===== src/rtl/stream_max_reduce.sv =====
// stream_max_reduce: running max/argmax over groups of N_BEATS accepted beats.
// Define STREAM_MAX_REDUCE_RELU_EN to clamp negative results to 0 when SIGNED=1.
module stream_max_reduce #(
    parameter int BW_IN   = 16,
    parameter int SIGNED  = 1,
    parameter int N_BEATS = 4,
    parameter int BW_IDX  = 2
) (
    input  logic              clk,
    input  logic              rst,
    input  logic              in_valid,
    output logic              in_ready,
    input  logic [BW_IN-1:0]  in_data,
    output logic              out_valid,
    input  logic              out_ready,
    output logic [BW_IN-1:0]  out_data,
    output logic [BW_IDX-1:0] out_index
);
    localparam logic [BW_IDX-1:0] LAST = BW_IDX'(N_BEATS - 1);
    logic [BW_IN-1:0]  acc, nxt_val, res;
    logic [BW_IDX-1:0] cnt, acc_idx, nxt_idx;
    logic              gt, take, accept, last;
    always_comb begin
        in_ready = !out_valid || out_ready;
        accept   = in_valid && in_ready;
        last     = cnt == LAST;
        gt       = (SIGNED != 0) ? ($signed(in_data) > $signed(acc)) : (in_data > acc);
        // The first beat of a group seeds the accumulator regardless of the compare.
        take     = (cnt == '0) || gt;
        nxt_val  = take ? in_data : acc;
        nxt_idx  = take ? cnt : acc_idx;
`ifdef STREAM_MAX_REDUCE_RELU_EN
        res      = ((SIGNED != 0) && nxt_val[BW_IN-1]) ? '0 : nxt_val;
`else
        res      = nxt_val;
`endif
    end
    always_ff @(posedge clk) begin
        if (rst) begin
            out_valid <= 1'b0;
            out_data  <= '0;
            out_index <= '0;
            cnt       <= '0;
            acc       <= '0;
            acc_idx   <= '0;
        end else begin
            if (out_valid && out_ready)
                out_valid <= 1'b0;
            if (accept) begin
                acc     <= nxt_val;
                acc_idx <= nxt_idx;
                cnt     <= last ? '0 : cnt + 1'b1;
                if (last) begin
                    out_valid <= 1'b1;
                    out_data  <= res;
                    out_index <= nxt_idx;
                end
            end
        end
    end
endmodule


===== config.mk =====
export PLATFORM = ihp-sg13g2
export DESIGN_NAME = stream_max_reduce
export DESIGN_NICKNAME = d
export VERILOG_FILES = /design/src/rtl/stream_max_reduce.sv
export SDC_FILE = /design/constraint.sdc
export NUM_CORES = 1
export LEC_CHECK = 0
export ABC_CLOCK_PERIOD_IN_PS = 1130
export CAP_MARGIN = 15
export CORE_MARGIN = 24
export CORE_UTILIZATION = 57
export CTS_CLUSTER_DIAMETER = 80
export DETAILED_ROUTE_END_ITERATION = 10
export DONT_BUFFER_PORTS = 1
export GPL_TIMING_DRIVEN = 0
export HOLD_SLACK_MARGIN = 0.06
export PLACE_DENSITY = 0.77
export SKIP_LAST_GASP = 1
export SLEW_MARGIN = 15
export SYNTH_ARGS = -nofsm -noshare
export SYNTH_HDL_FRONTEND = slang
export SYNTH_SLANG_ARGS = --single-unit

===== constraint.sdc =====
create_clock -name clk -period 1.13 [get_ports clk]
set_input_delay 0.113 -clock clk [delete_from_list [all_inputs] [get_ports clk]]
set_output_delay 0.113 -clock clk [all_outputs]
set_load 0.01 [all_outputs]

# ---- Word level (Yosys, flattened, before mapping)
# Index checks and enable logic that the tools add are counted.
# Widths: inputs -> output; s select.
dict set report word_totals {
  regBits 39
  latchBits 0
  ramBits 0
  rom_bits 0
  out_inout_bits 20
  word_cells 22
  n_memories 0
}
dict set report classes {
  n_addsub 1
  mul 0
  n_div 0
  n_lt_le_gt_ge 1
  n_eq_ne 1
  shift 0
  mux 6
  bitwise_logic 0
  n_reduce_logical 7
}
# op n
set ops {}
lappend ops {{$gt 16x16->1} 1}
lappend ops {{$mux 16} 1}
lappend ops {{$mux 2} 2}
lappend ops {{$mux 1} 3}
lappend ops {{$add 2x1->2 const B} 1}
lappend ops {{$eq 2x2->1 const B} 1}
lappend ops {{$logic_and 1x1->1} 2}
lappend ops {{$logic_not 2->1} 1}
lappend ops {{$logic_or 1x1->1} 2}
lappend ops {{$reduce_and 2->1} 1}
lappend ops {{$logic_not 1->1} 1}

# ---- Depth between registers and ports, before layout
# Gate-level depths: netlist of the first run.
dict set report logic_depth {
  word_depth 4
  depth_mapped 10
  ltp_nobuf 7
}

# ---- Least setup slack after synthesis of the first run
# OpenSTA, ideal clock, no wires.
dict set report synth_path {
  kind {register to register}
  startpoint {reg acc[10]}
  endpoint {reg out_data[0]}
  arrival_ps 1109
  setup_slack_ps -113
  stages_incl_launch_ff 9
  path_buffers 1
  synth_period_minus_slack_ps 1243
  cell_sequence {dfrbpq_1 -> xor2_1 -> nor4_2 -> nand4_1 -> a21oi_2 -> a21o_1 -> buf_8 -> a21oi_1 -> nor4_2}
}
dict set report synth_via {
  elab_chain_len 3
}
# element line
set synth_lines {}
lappend synth_lines {{from (decl)} 20} ;# logic [BW_IN-1:0] acc, nxt_val, res;
lappend synth_lines {{from (signal assigned)} 50} ;# acc <= nxt_val;
lappend synth_lines {{$gt 16x16->1} 27} ;# gt = (SIGNED != 0) ? ($signed(in_data) > $signed(acc)) : (in_data > acc);
lappend synth_lines {{$logic_or 1x1->1} 29} ;# take = (cnt == '0) || gt;
lappend synth_lines {{$mux 16} 30} ;# nxt_val = take ? in_data : acc;
lappend synth_lines {{to (signal assigned)} 55} ;# out_data <= res;
lappend synth_lines {{to (decl)} 16} ;# output logic [BW_IN-1:0] out_data,
# No other way between the ends.
# A chain may end at the register's enable or synchronous reset.

# ---- Worst setup path after layout of the first run
dict set report layout_path {
  startpoint {reg acc[12]}
  endpoint {reg acc[13]}
}
dict set report layout_via {
  elab_chain_len 3
}
# element line
set layout_lines {}
lappend layout_lines {{$gt 16x16->1} 27}
lappend layout_lines {{$logic_or 1x1->1} 29}
lappend layout_lines {{$mux 16} 30}
# No other way between the ends.

==> results of run 1 <==
==> final timing paths <==
path                              from                   endpoint  slack, ns  cells after the start
setup / recovery  acc[12]$_SDFFE_PP0P_       acc[13]$_SDFFE_PP0P_      -0.54                     12
hold / removal             in_data[11]  out_data[11]$_SDFFE_PP0P_       0.06                      2
setup reg to reg  acc[12]$_SDFFE_PP0P_       acc[13]$_SDFFE_PP0P_      -0.54                     12
hold reg to reg    cnt[1]$_SDFFE_PP0P_        cnt[1]$_SDFFE_PP0P_       0.34                      2
==> power by group through the flow <==
| stage | clock [µW] | sequential, µW | combinational, µW |
|---|---|---|---|
| after floorplan | 0 | 2050 | 561 |
| after global placement | 0 | 2060 | 704 |
| after detailed placement | 0 | 2070 | 776 |
| after CTS | 695 | 2040 | 1060 |
| after global routing | 769 | 2050 | 1350 |
| final | 698 | 2050 | 1270 |
==> layer usage <==
layer | track usage, % | vias to the layer above | wire, µm
Metal1 | - | 1649 | -
Metal2 | 23.98 | 1665 | 7699
Metal3 | 14.04 | 271 | 6726
Metal4 | 0.3850 | 10 | 1826
Metal5 | 0 | - | 27
==> sequential cells by signal, indices dropped and copies added, names as in the netlist <==
name       flops
acc           16
acc_idx        2
cnt            2
out_data      16
out_index      2
out_valid      1
==> synthesized netlist by cell type, types with 2 or more instances <==
cell,number,area share [%]
a21oi_1,40,6.7
nand2_1,21,2.8
a221oi_1,4,1.1
buf_4,2,0.53
nor3_1,24,4.0
buf_8,8,3.5
nor4_1,31,6.2
nor4_2,5,2.0
a21o_1,4,0.93
xor2_1,5,1.3
or4_1,16,4.3
buf_1,23,3.1
a21oi_2,2,0.53
nor2_1,38,5.1
and2_1,17,2.8
nand4_1,4,0.80
dfrbpq_1,39,35
inv_1,26,2.6
xnor2_1,4,1.1
o21ai_1,24,4.0
buf_2,3,0.50
nand3_1,23,3.8
nor2b_1,9,1.5
nand2b_1,29,4.8
==> worst max-delay path: stages, from the launching register on <==
cell      delay [ns]
dfrbpq_2        0.20
xor2_1          0.12
nor4_2          0.14
nand4_1         0.13
buf_2           0.12
a21oi_2         0.08
a21oi_2         0.13
buf_8           0.11
buf_8           0.08
buf_8           0.08
buf_8           0.08
o21ai_1         0.12
nand3_1         0.15
==> layout make-up <==
class | count | area [µm²]
fillers | 334 | 1833
clock buffers | 14 | 166.9
plain buffers | 33 | 499.0
tie cells | 39 | 283.0
clock inverters | 1 | 5.443
inverters | 26 | 141.5
multi-input cells | 303 | 3279
flip-flops and latches | 39 | 1925
repair buffers | 74 | 1076
==> stage by stage <==
step	utilization [%]	cell area (µm²)	setup slack (ns)	cells	setup TNS (ns)
floorplan	-	5732	-0.09525	443	-3.009
global placement	62.25	5732	-0.3604	443	-10.10
detailed placement	64.93	5978	-0.7036	477	-19.02
CTS	74.48	6858	-0.4482	512	-13.69
global route	80.10	7376	-0.5917	529	-17.35
finish	80.10	7376	-0.5384	529	-14.66
==> what timing repair did <==
| item | 4_1_cts | 5_1_grt |
|---|---|---|
| endpoints found under the hold margin | 1 | 4 |
| endpoints found under the setup margin | 38 | 38 |
| setup buffers | 24 | 17 |
| hold buffers | 1 | 4 |
| resized for setup | 77 | 39 |
| pin swaps | 47 | 27 |
==> logic make-up (layout without fill, tap and decap cells) <==
logic type / after synthesis / in the layout / synth area share (%)
other: 1 / 39 / 0.1335
xor gates and xnor gates: 9 / 9 / 2.402
and+or+nand+nor: 220 / 220 / 38.94
DFF: 39 / 39 / 35.14
buffers and inverters: 62 / 148 / 10.18
AOI/OAI and AO/OA: 74 / 74 / 13.21
==> impl_metrics.yaml, run 1 <==
timing:
  fmaxAchievable_ghz: 0.5994
  final.min_clock_period_ns: 1.668
  hold_viol: 0
  post-route-period-util_pct: 147.6
  rsz0062_at_grt: "true"
  fanout_violations: 0
  clock_skew_ns: 0.009451
  worstMarginPinSlew_ns: 0.2641
  slew_headroom_pct: 89.47
  hold_ws_ns: 0.06222
  worst_slack_ns: -0.5384
  slew_viol_final: 0
  setup_violations: 36
pwr:
  power.leakage_uw: 0.1793
  power_frac_comb_pct: 31.7
  p_clk_share_pct: 17.4
  p_seq_share_pct: 50.9
  peakVddDrop_v: 0.005653
  swShare_pct: 25.59
  power.density_nw_per_um2: 544.8
  p_int_uw: 2990
  p_sw_uw: 1028
  total_power_uw: 4018
synth:
  ys_seq_area_share_pct: 35.14
  ys_seq_elements: 39
  syn_avg_cell_area_um2: 13.43
  synth_cells: 405
  syn_area_um2: 5438
  yosysWarnings: 1
  synth_cell_types: 28
  synth_ff_type: "dfrbpq_1"
floorplan:
  dieArea_um2: 21220
  pin_count: 40
  row_count: 25
  core_um2: 9208
  nWellTaps: 0
  die_h_um: 145.7
  start_util_pct: 59.05
  die_x_um: 145.7
hold_path:
  worstHoldPathType: "in -> reg"
setup_path:
  cp.required_ns: 1.23
  worstSetupEndpointType: "flip-flop"
  criticalPathCategory: "reg -> reg"
  startpoint_type: "flip-flop"
  cp_max_fo: 8
  cp.arrival_ns: 1.76
cells_and_area:
  final_cell_mix: "63 x buf_1, 39 x tiehi, 37 x nor2_1"
  final_common_cell: "buf_1"
  diodes: 0
  fin_nets: 545
  drive_above_1_share_pct: 20.60
  syn2layout_area_growth_pct: 35.64
status:
  failed_checks: "setup timing"
  status: "finished with violations"
cts:
  numCtsBuffers: 9
  cts_tree: "done"
  cts.path.max_buffers: 2
  htreeDepth: 3
  cts_root_buf: "buf_4"
  clk_latency_ns: 0.24
  path_clk_slew_ns: 0.05
  cts_sinks: 39
detailed_routing:
  wl_mm: 16.28
  route.vias.total: 3595
  drc: 0
  post_drt_wl_per_cell_um: 30.77
  drt_first_pass_iters: 5
  routed_via_density: 6.796
  drtIter0Drc: 513
  ant_nets: 0
flow_run:
  max_cap_violations: 0
grt:
  antenna_found_initial: 0
  grt_max_degree: 9
  grt_pass1_wl_mm: 22.24
  grt_pass1_vias: 3257
  grt_overflow: 0
  track_usage_pct: 9.303
placement:
  gp_congestion: 0.4985
  port_buffers: 0
  hpwl_mm: 10.77
No activity file was read; power rests on OpenSTA's default activity.
==> run 2, diff against run 1 <==
--- a/config.mk
+++ b/config.mk
@@ -9,3 +9,3 @@
 export CAP_MARGIN = 15
-export CORE_MARGIN = 24
+export CORE_MARGIN = 20
 export CORE_UTILIZATION = 57
==> constraint.sdc (replaced) <==
create_clock -name clk -period 1.13 [get_ports clk]
set_input_delay 0 -clock clk [delete_from_list [all_inputs] [get_ports clk]]
set_output_delay 0 -clock clk [all_outputs]
set_load 0.01 [all_outputs]
==> impl_metrics.yaml, run 2 (synthesis results as in run 1) <==
detailed_routing:
  route.vias.total: 3740
  drc: 0
  post_drt_wl_per_cell_um: 30.68
  drt_first_pass_iters: 5
  drtIter0Drc: 460
  routed_via_density: 6.913
  wl_mm: 16.60
  ant_nets: 0
placement:
  hpwl_mm: 10.62
  port_buffers: 0
  gp_congestion: 0.5159
cells_and_area:
  diodes: 0
  final_common_cell: "buf_1"
  seqCellArea_um2: 1921
  top_regs: "acc (16), out_data (16)"
  final_core_util_pct: 82.64
  final_cell_mix: "57 x buf_1, 39 x tiehi, 37 x nor2_1"
  fin_nets: 557
  multi_input_area_um2: 3221
  drive_above_1_share_pct: 19.59
  syn2layout_area_growth_pct: 39.94
  fillCellCount: 319
cts:
  htreeDepth: 3
  cts_sinks: 39
  clk_latency_ns: 0.23
  numCtsBuffers: 9
  cts_root_buf: "buf_4"
  cts.path.max_buffers: 2
  cts_tree: "done"
  path_clk_slew_ns: 0.05
grt:
  grt_pass1_vias: 3402
  grt_pass1_wl_mm: 23.95
  grt_overflow: 0
  grt_max_degree: 9
  track_usage_pct: 11.20
  antenna_found_initial: 0
setup_path:
  r2r_cells: 12
  startpoint_type: "flip-flop"
  cp_max_fo: 8
  criticalPathCategory: "reg -> reg"
  reg2reg_slack_ns: -0.44
  path_buf_inv: 5
  r2r-start: "acc[11]$_SDFFE_PP0P_"
  regToRegEndpoint: "out_data[15]$_SDFFE_PP0P_"
  worstSetupEndpointType: "flip-flop"
  cpPeakStageDelay_ns: 0.20
  cp_cell_sequence: "nor2b_2 -> buf_1 -> nor4_2 -> o21ai_1 -> nand4_1 -> buf_2 -> a21oi_2 -> buf_2 -> buf_8 -> buf_16 -> nor4_1 -> nor4_1"
  cp.arrival_ns: 1.65
  cp.required_ns: 1.21
  slowest_stage: "dfrbpq_2"
  cp_top_family: "simple AND/OR/NAND/NOR gates"
floorplan:
  core_um2: 9208
  start_util_pct: 59.05
  row_count: 25
  pin_count: 40
  nWellTaps: 0
  dieArea_um2: 18950
  die_x_um: 137.7
  die_h_um: 137.7
pwr:
  power_frac_comb_pct: 34.0
  peakVddDrop_v: 0.006770
  p_seq_share_pct: 49.2
  p_int_uw: 3093
  total_power_uw: 4161
  p_clk_share_pct: 16.8
  swShare_pct: 25.65
  p_sw_uw: 1067
  power.leakage_uw: 0.1728
  power.density_nw_per_um2: 546.8
timing:
  post-route-period-util_pct: 139.2
  final.min_clock_period_ns: 1.573
  fanout_violations: 0
  fmaxAchievable_ghz: 0.6357
  hold_viol: 0
  slew_headroom_pct: 89.77
  worstMarginPinSlew_ns: 0.2565
  rsz0062_at_grt: "true"
  clock_skew_ns: 0.01047
  setup_violations: 36
  worst_slack_ns: -0.4432
  slew_viol_final: 0
  hold_ws_ns: 0.09379
flow_run:
  max_cap_violations: 0
hold_path:
  worstHoldPathType: "in -> out"
  worstHoldPathCells: 1
  hp-start: "out_ready"
  hold_end: "in_ready"
status:
  status: "finished with violations"
  failed_checks: "setup timing"
[run 2: cell types whose count changed in the layout (fill, tap and decap cells not counted), sizes merged]
| cell | delta |
|---|---|
| buf | -1 |
| dlygate4sd3 | +13 |
[run 2: power groups by stage]
stage | combinational (µW) | sequential, µW | clock (µW)
final | 1420 | 2050 | 699
after floorplan | 561 | 2050 | 0
after detailed placement | 781 | 2060 | 0
after CTS | 1180 | 2040 | 687
after global placement | 705 | 2060 | 0
after global routing | 1480 | 2050 | 743
[run 2: metal layers]
layer | track usage [%] | routed length [µm]
Metal5 | 0 | 62
Metal4 | 0.4414 | 1689
Metal3 | 16.82 | 6983
Metal2 | 29.11 | 7861
[run 2: worst register-to-register path, delay by kind of cell, from the launching register on]
family	cells	stage delay [ns]
AND/OR/NAND/NOR	5	0.52
buffers and inverters	5	0.48
AO/OA/AOI/OAI	2	0.22
flip-flops	1	0.20
[run 2: per-stage QoR]
| stage | worst slack, ns | cell area [µm²] | cells | setup TNS [ns] |
|---|---|---|---|---|
| 5_1_grt | -0.5192 | 7610 | 541 | -15.83 |
| 3_5_place_dp | -0.7053 | 5978 | 477 | -18.17 |
| 6_report | -0.4432 | 7610 | 541 | -13.45 |
| 4_1_cts | -0.4003 | 7263 | 531 | -12.20 |
| 2_1_floorplan | -0.09525 | 5732 | 443 | -3.009 |
| 3_3_place_gp | -0.3518 | 5732 | 443 | -9.888 |
[run 2: timing repair]
item	in CTS	in global routing
endpoints found under the hold margin	35	0
pin swaps	48	37
setup endpoints to repair	38	38
gates resized for setup	84	31
cloned	0	0
setup buffers	27	12
hold buffers	18	0
[run 2: worst max-delay path by stage]
| stage | start | cells past startpoint | slack, ns | end |
|---|---|---|---|---|
| 2_1_floorplan | acc[4]$_SDFFE_PP0P_ | 9 | -0.1 | out_data[13]$_SDFFE_PP0P_ |
| 3_3_place_gp | acc[14]$_SDFFE_PP0P_ | 8 | -0.35 | out_data[0]$_SDFFE_PP0P_ |
| 3_5_place_dp | acc[11]$_SDFFE_PP0P_ | 11 | -0.71 | acc[10]$_SDFFE_PP0P_ |
| 4_1_cts | acc[4]$_SDFFE_PP0P_ | 12 | -0.40 | acc[10]$_SDFFE_PP0P_ |
| 5_1_grt | acc[11]$_SDFFE_PP0P_ | 13 | -0.52 | acc[13]$_SDFFE_PP0P_ |
| 6_report | acc[11]$_SDFFE_PP0P_ | 12 | -0.44 | out_data[15]$_SDFFE_PP0P_ |
[run 2: final cells by class]
class	instances	share of cell area, %
Multi-Input combinational cell	303	42.32
Sequential cell	39	25.25
Timing Repair Buffer	85	17.91
Buffer	34	6.676
Tie cell	39	3.720
Clock buffer	14	2.194
Inverter	26	1.860
Clock inverter	1	0.07153
==> run 3, diff against run 2 <==
Settings changed: ABC_AREA set to 1, CORE_UTILIZATION 57 to 56.
==> impl_metrics.yaml, run 3 <==
status:
  status: "finished with violations"
  failed_checks: "hold timing, setup timing"
floorplan:
  pin_count: 40
  start_util_pct: 58.56
  die_h_um: 126.7
  row_count: 22
  dieArea_um2: 16050
  die_x_um: 126.7
  core_um2: 7185
  nWellTaps: 0
grt:
  grt_max_degree: 9
  grt_pass1_wl_mm: 14.74
  grt_pass1_vias: 2315
  antenna_found_initial: 0
  track_usage_pct: 8.435
  grt_overflow: 0
timing:
  hold_ws_ns: -0.03957
  clock_skew_ns: 0.006007
  slew_viol_final: 0
  worst_slack_ns: -0.4539
  slew_headroom_pct: 88.39
  worstMarginPinSlew_ns: 0.2912
  hold_viol: 2
  fanout_violations: 0
  setup_violations: 36
  post-route-period-util_pct: 140.2
  final.min_clock_period_ns: 1.584
  rsz0062_at_grt: "true"
  fmaxAchievable_ghz: 0.6314
cells_and_area:
  final_cell_mix: "51 x buf_1, 43 x inv_1, 39 x tiehi"
  drive_above_1_share_pct: 19.62
  fin_nets: 433
  fin_area_um2: 5443
  final_common_cell: "buf_1"
  diodes: 0
  top_regs: "acc (16), out_data (16)"
  syn2layout_area_growth_pct: 29.37
cts:
  cts_root_buf: "buf_4"
  htreeDepth: 3
  cts.path.max_buffers: 2
  numCtsBuffers: 9
  cts_tree: "done"
  path_clk_slew_ns: 0.05
  clk_latency_ns: 0.23
  postCtsHoldBufs: 18
  cts_sinks: 39
setup_path:
  cpPeakStageDelay_ns: 0.20
  cp.arrival_ns: 1.69
  criticalPathCategory: "reg -> reg"
  worstSetupEndpointType: "flip-flop"
  cp_max_fo: 8
  startpoint_type: "flip-flop"
  slowest_stage: "dfrbpq_2"
  cp_cell_sequence: "buf_2 -> nor2_2 -> nor2_2 -> nand2_2 -> inv_2 -> nand3b_1 -> buf_2 -> nor4_2 -> nand2_1 -> nand2_2 -> nand2_2 -> buf_8 -> nand2_2 -> buf_8 -> buf_16 -> nand2_2 -> nand2_2 -> a21oi_2"
  critPathMostFrequentCell: "nand2_2"
  cp.required_ns: 1.23
hold_path:
  worstHoldPathType: "in -> reg"
pwr:
  p_int_uw: 2557
  p_sw_uw: 692.9
  power_frac_comb_pct: 18.0
  p_seq_share_pct: 61.1
  total_power_uw: 3250
  p_clk_share_pct: 20.8
  power.density_nw_per_um2: 597.0
  peakVddDrop_v: 0.01085
  swShare_pct: 21.32
  power.leakage_uw: 0.1388
flow_run:
  max_cap_violations: 0
detailed_routing:
  post_drt_wl_per_cell_um: 22.13
  wl_mm: 9.250
  routed_via_density: 5.478
  ant_nets: 0
  drtIter0Drc: 161
  drt_first_pass_iters: 4
  route.vias.total: 2290
  drc: 0
synth:
  synth_cell_types: 25
  yosysWarnings: 1
  synth_cells: 303
  synth_top_cell_area_share_pct: 45.41
  yosysMostFrequentCell: "inv_1"
  synth_top_area_cell: "dfrbpq_1"
  synth_area_leaders: "dfrbpq_1 45%, o21ai_1 8.0%, a21oi_2 7.2%, nand2_1 7.2%, nand2_2 6.0%"
  ys_seq_elements: 39
  syn_area_um2: 4208
  ys_seq_area_share_pct: 45.41
  syn_avg_cell_area_um2: 13.89
  synth_common_cells: "44 x inv_1, 42 x nand2_1, 39 x dfrbpq_1"
  synth_ff_type: "dfrbpq_1"
placement:
  gp_congestion: 0.4993
  place_area_um2: 4598
  hpwl_mm: 6.626
  place_ws_ns: -0.7550
  port_buffers: 0
[run 3: changes by cell type after synthesis, moves of 11 or more]
cell,change
or4_1,-16
nor3_1,-23
nor4_1,-28
nand2b_1,-26
and2_1,-17
nor2_1,-11
inv_1,+18
nand2_2,+23
a21oi_2,+19
nand2_1,+21
buf_1,-13
o21ai_1,+13
a21oi_1,-25
[run 3: power by group through the flow]
stage	sequential (µW)	clock, µW	combinational [µW]
finish	1990	677	586
global route	1990	757	645
CTS	1990	695	546
detailed placement	2010	0	419
global placement	2000	0	394
floorplan	2000	0	319
[run 3: area by class of cell]
cell class / count / area (µm²)
Clock inverter: 1 / 5.443
Fill cell: 350 / 1742
Clock buffer: 15 / 174.2
Sequential cell: 39 / 1916
Multi-Input combinational cell: 206 / 1989
Tie cell: 39 / 283.0
Inverter: 45 / 250.4
Buffer: 12 / 119.8
Timing Repair Buffer: 61 / 705.8
[run 3: kinds of logic (layout without fill, tap and decap cells)]
| group | count (synthesis) | in the layout | synth area share, % |
|---|---|---|---|
| AOI/OAI and AO/OA | 78 | 78 | 19.96 |
| xor gates and xnor gates | 1 | 1 | 0.3450 |
| buffers and inverters | 57 | 134 | 8.366 |
| DFF | 39 | 39 | 45.41 |
| other | 1 | 39 | 0.1725 |
| and+or+nand+nor | 127 | 127 | 25.74 |
[run 3: repair_timing]
item | CTS | global route
gates cloned | 0 | 0
hold endpoints to repair | 39 | 4
pin swaps | 16 | 8
setup buffers | 32 | 2
resized for setup | 17 | 12
endpoints found under the setup margin | 36 | 39
[run 3: final timing paths]
path	depth (start not counted)	end	from	slack (ns)
hold / removal	3	acc_idx[0]$_SDFFE_PP0P_	in_valid	-0.04
setup / recovery	18	out_data[0]$_SDFFE_PP0P_	acc[14]$_SDFFE_PP0P_	-0.45
hold reg to reg	2	out_index[0]$_SDFFE_PP0P_	out_index[0]$_SDFFE_PP0P_	0.33
setup reg to reg	18	out_data[0]$_SDFFE_PP0P_	acc[14]$_SDFFE_PP0P_	-0.45
[run 3: per-stage QoR]
| stage | util [%] | setup TNS (ns) | hold WS [ns] | std cells |
|---|---|---|---|---|
| final | 75.76 | -15.13 | -0.03957 | 418 |
| after global routing | 75.76 | -19.17 | -0.06346 | 418 |
| after CTS | 75.18 | -12.37 | -0.01963 | 420 |
| after detailed placement | 63.99 | -20.25 | 0.05681 | 355 |
| after global placement | 62.58 | -12.37 | 0.05499 | 341 |
| after floorplan | - | -4.352 | 0.05272 | 341 |
[run 3: routing by layer]
| metal | track usage, % | wire length (µm) | share of wire (%) |
|---|---|---|---|
| Metal5 | 0 | 0 | 0 |
| Metal2 | 22.71 | 4916 | 53 |
| Metal3 | 12.37 | 4015 | 43 |
| Metal4 | 0 | 318 | 3.4 |
[run 3: critical path: cells and delay by family (launching register included)]
| family | cells | cell delay [ns] |
|---|---|---|
| and+or+nand+nor | 11 | 0.72 |
| buffers and inverters | 6 | 0.47 |
| AOI/OAI and AO/OA | 1 | 0.06 |
| DFF | 1 | 0.20 |
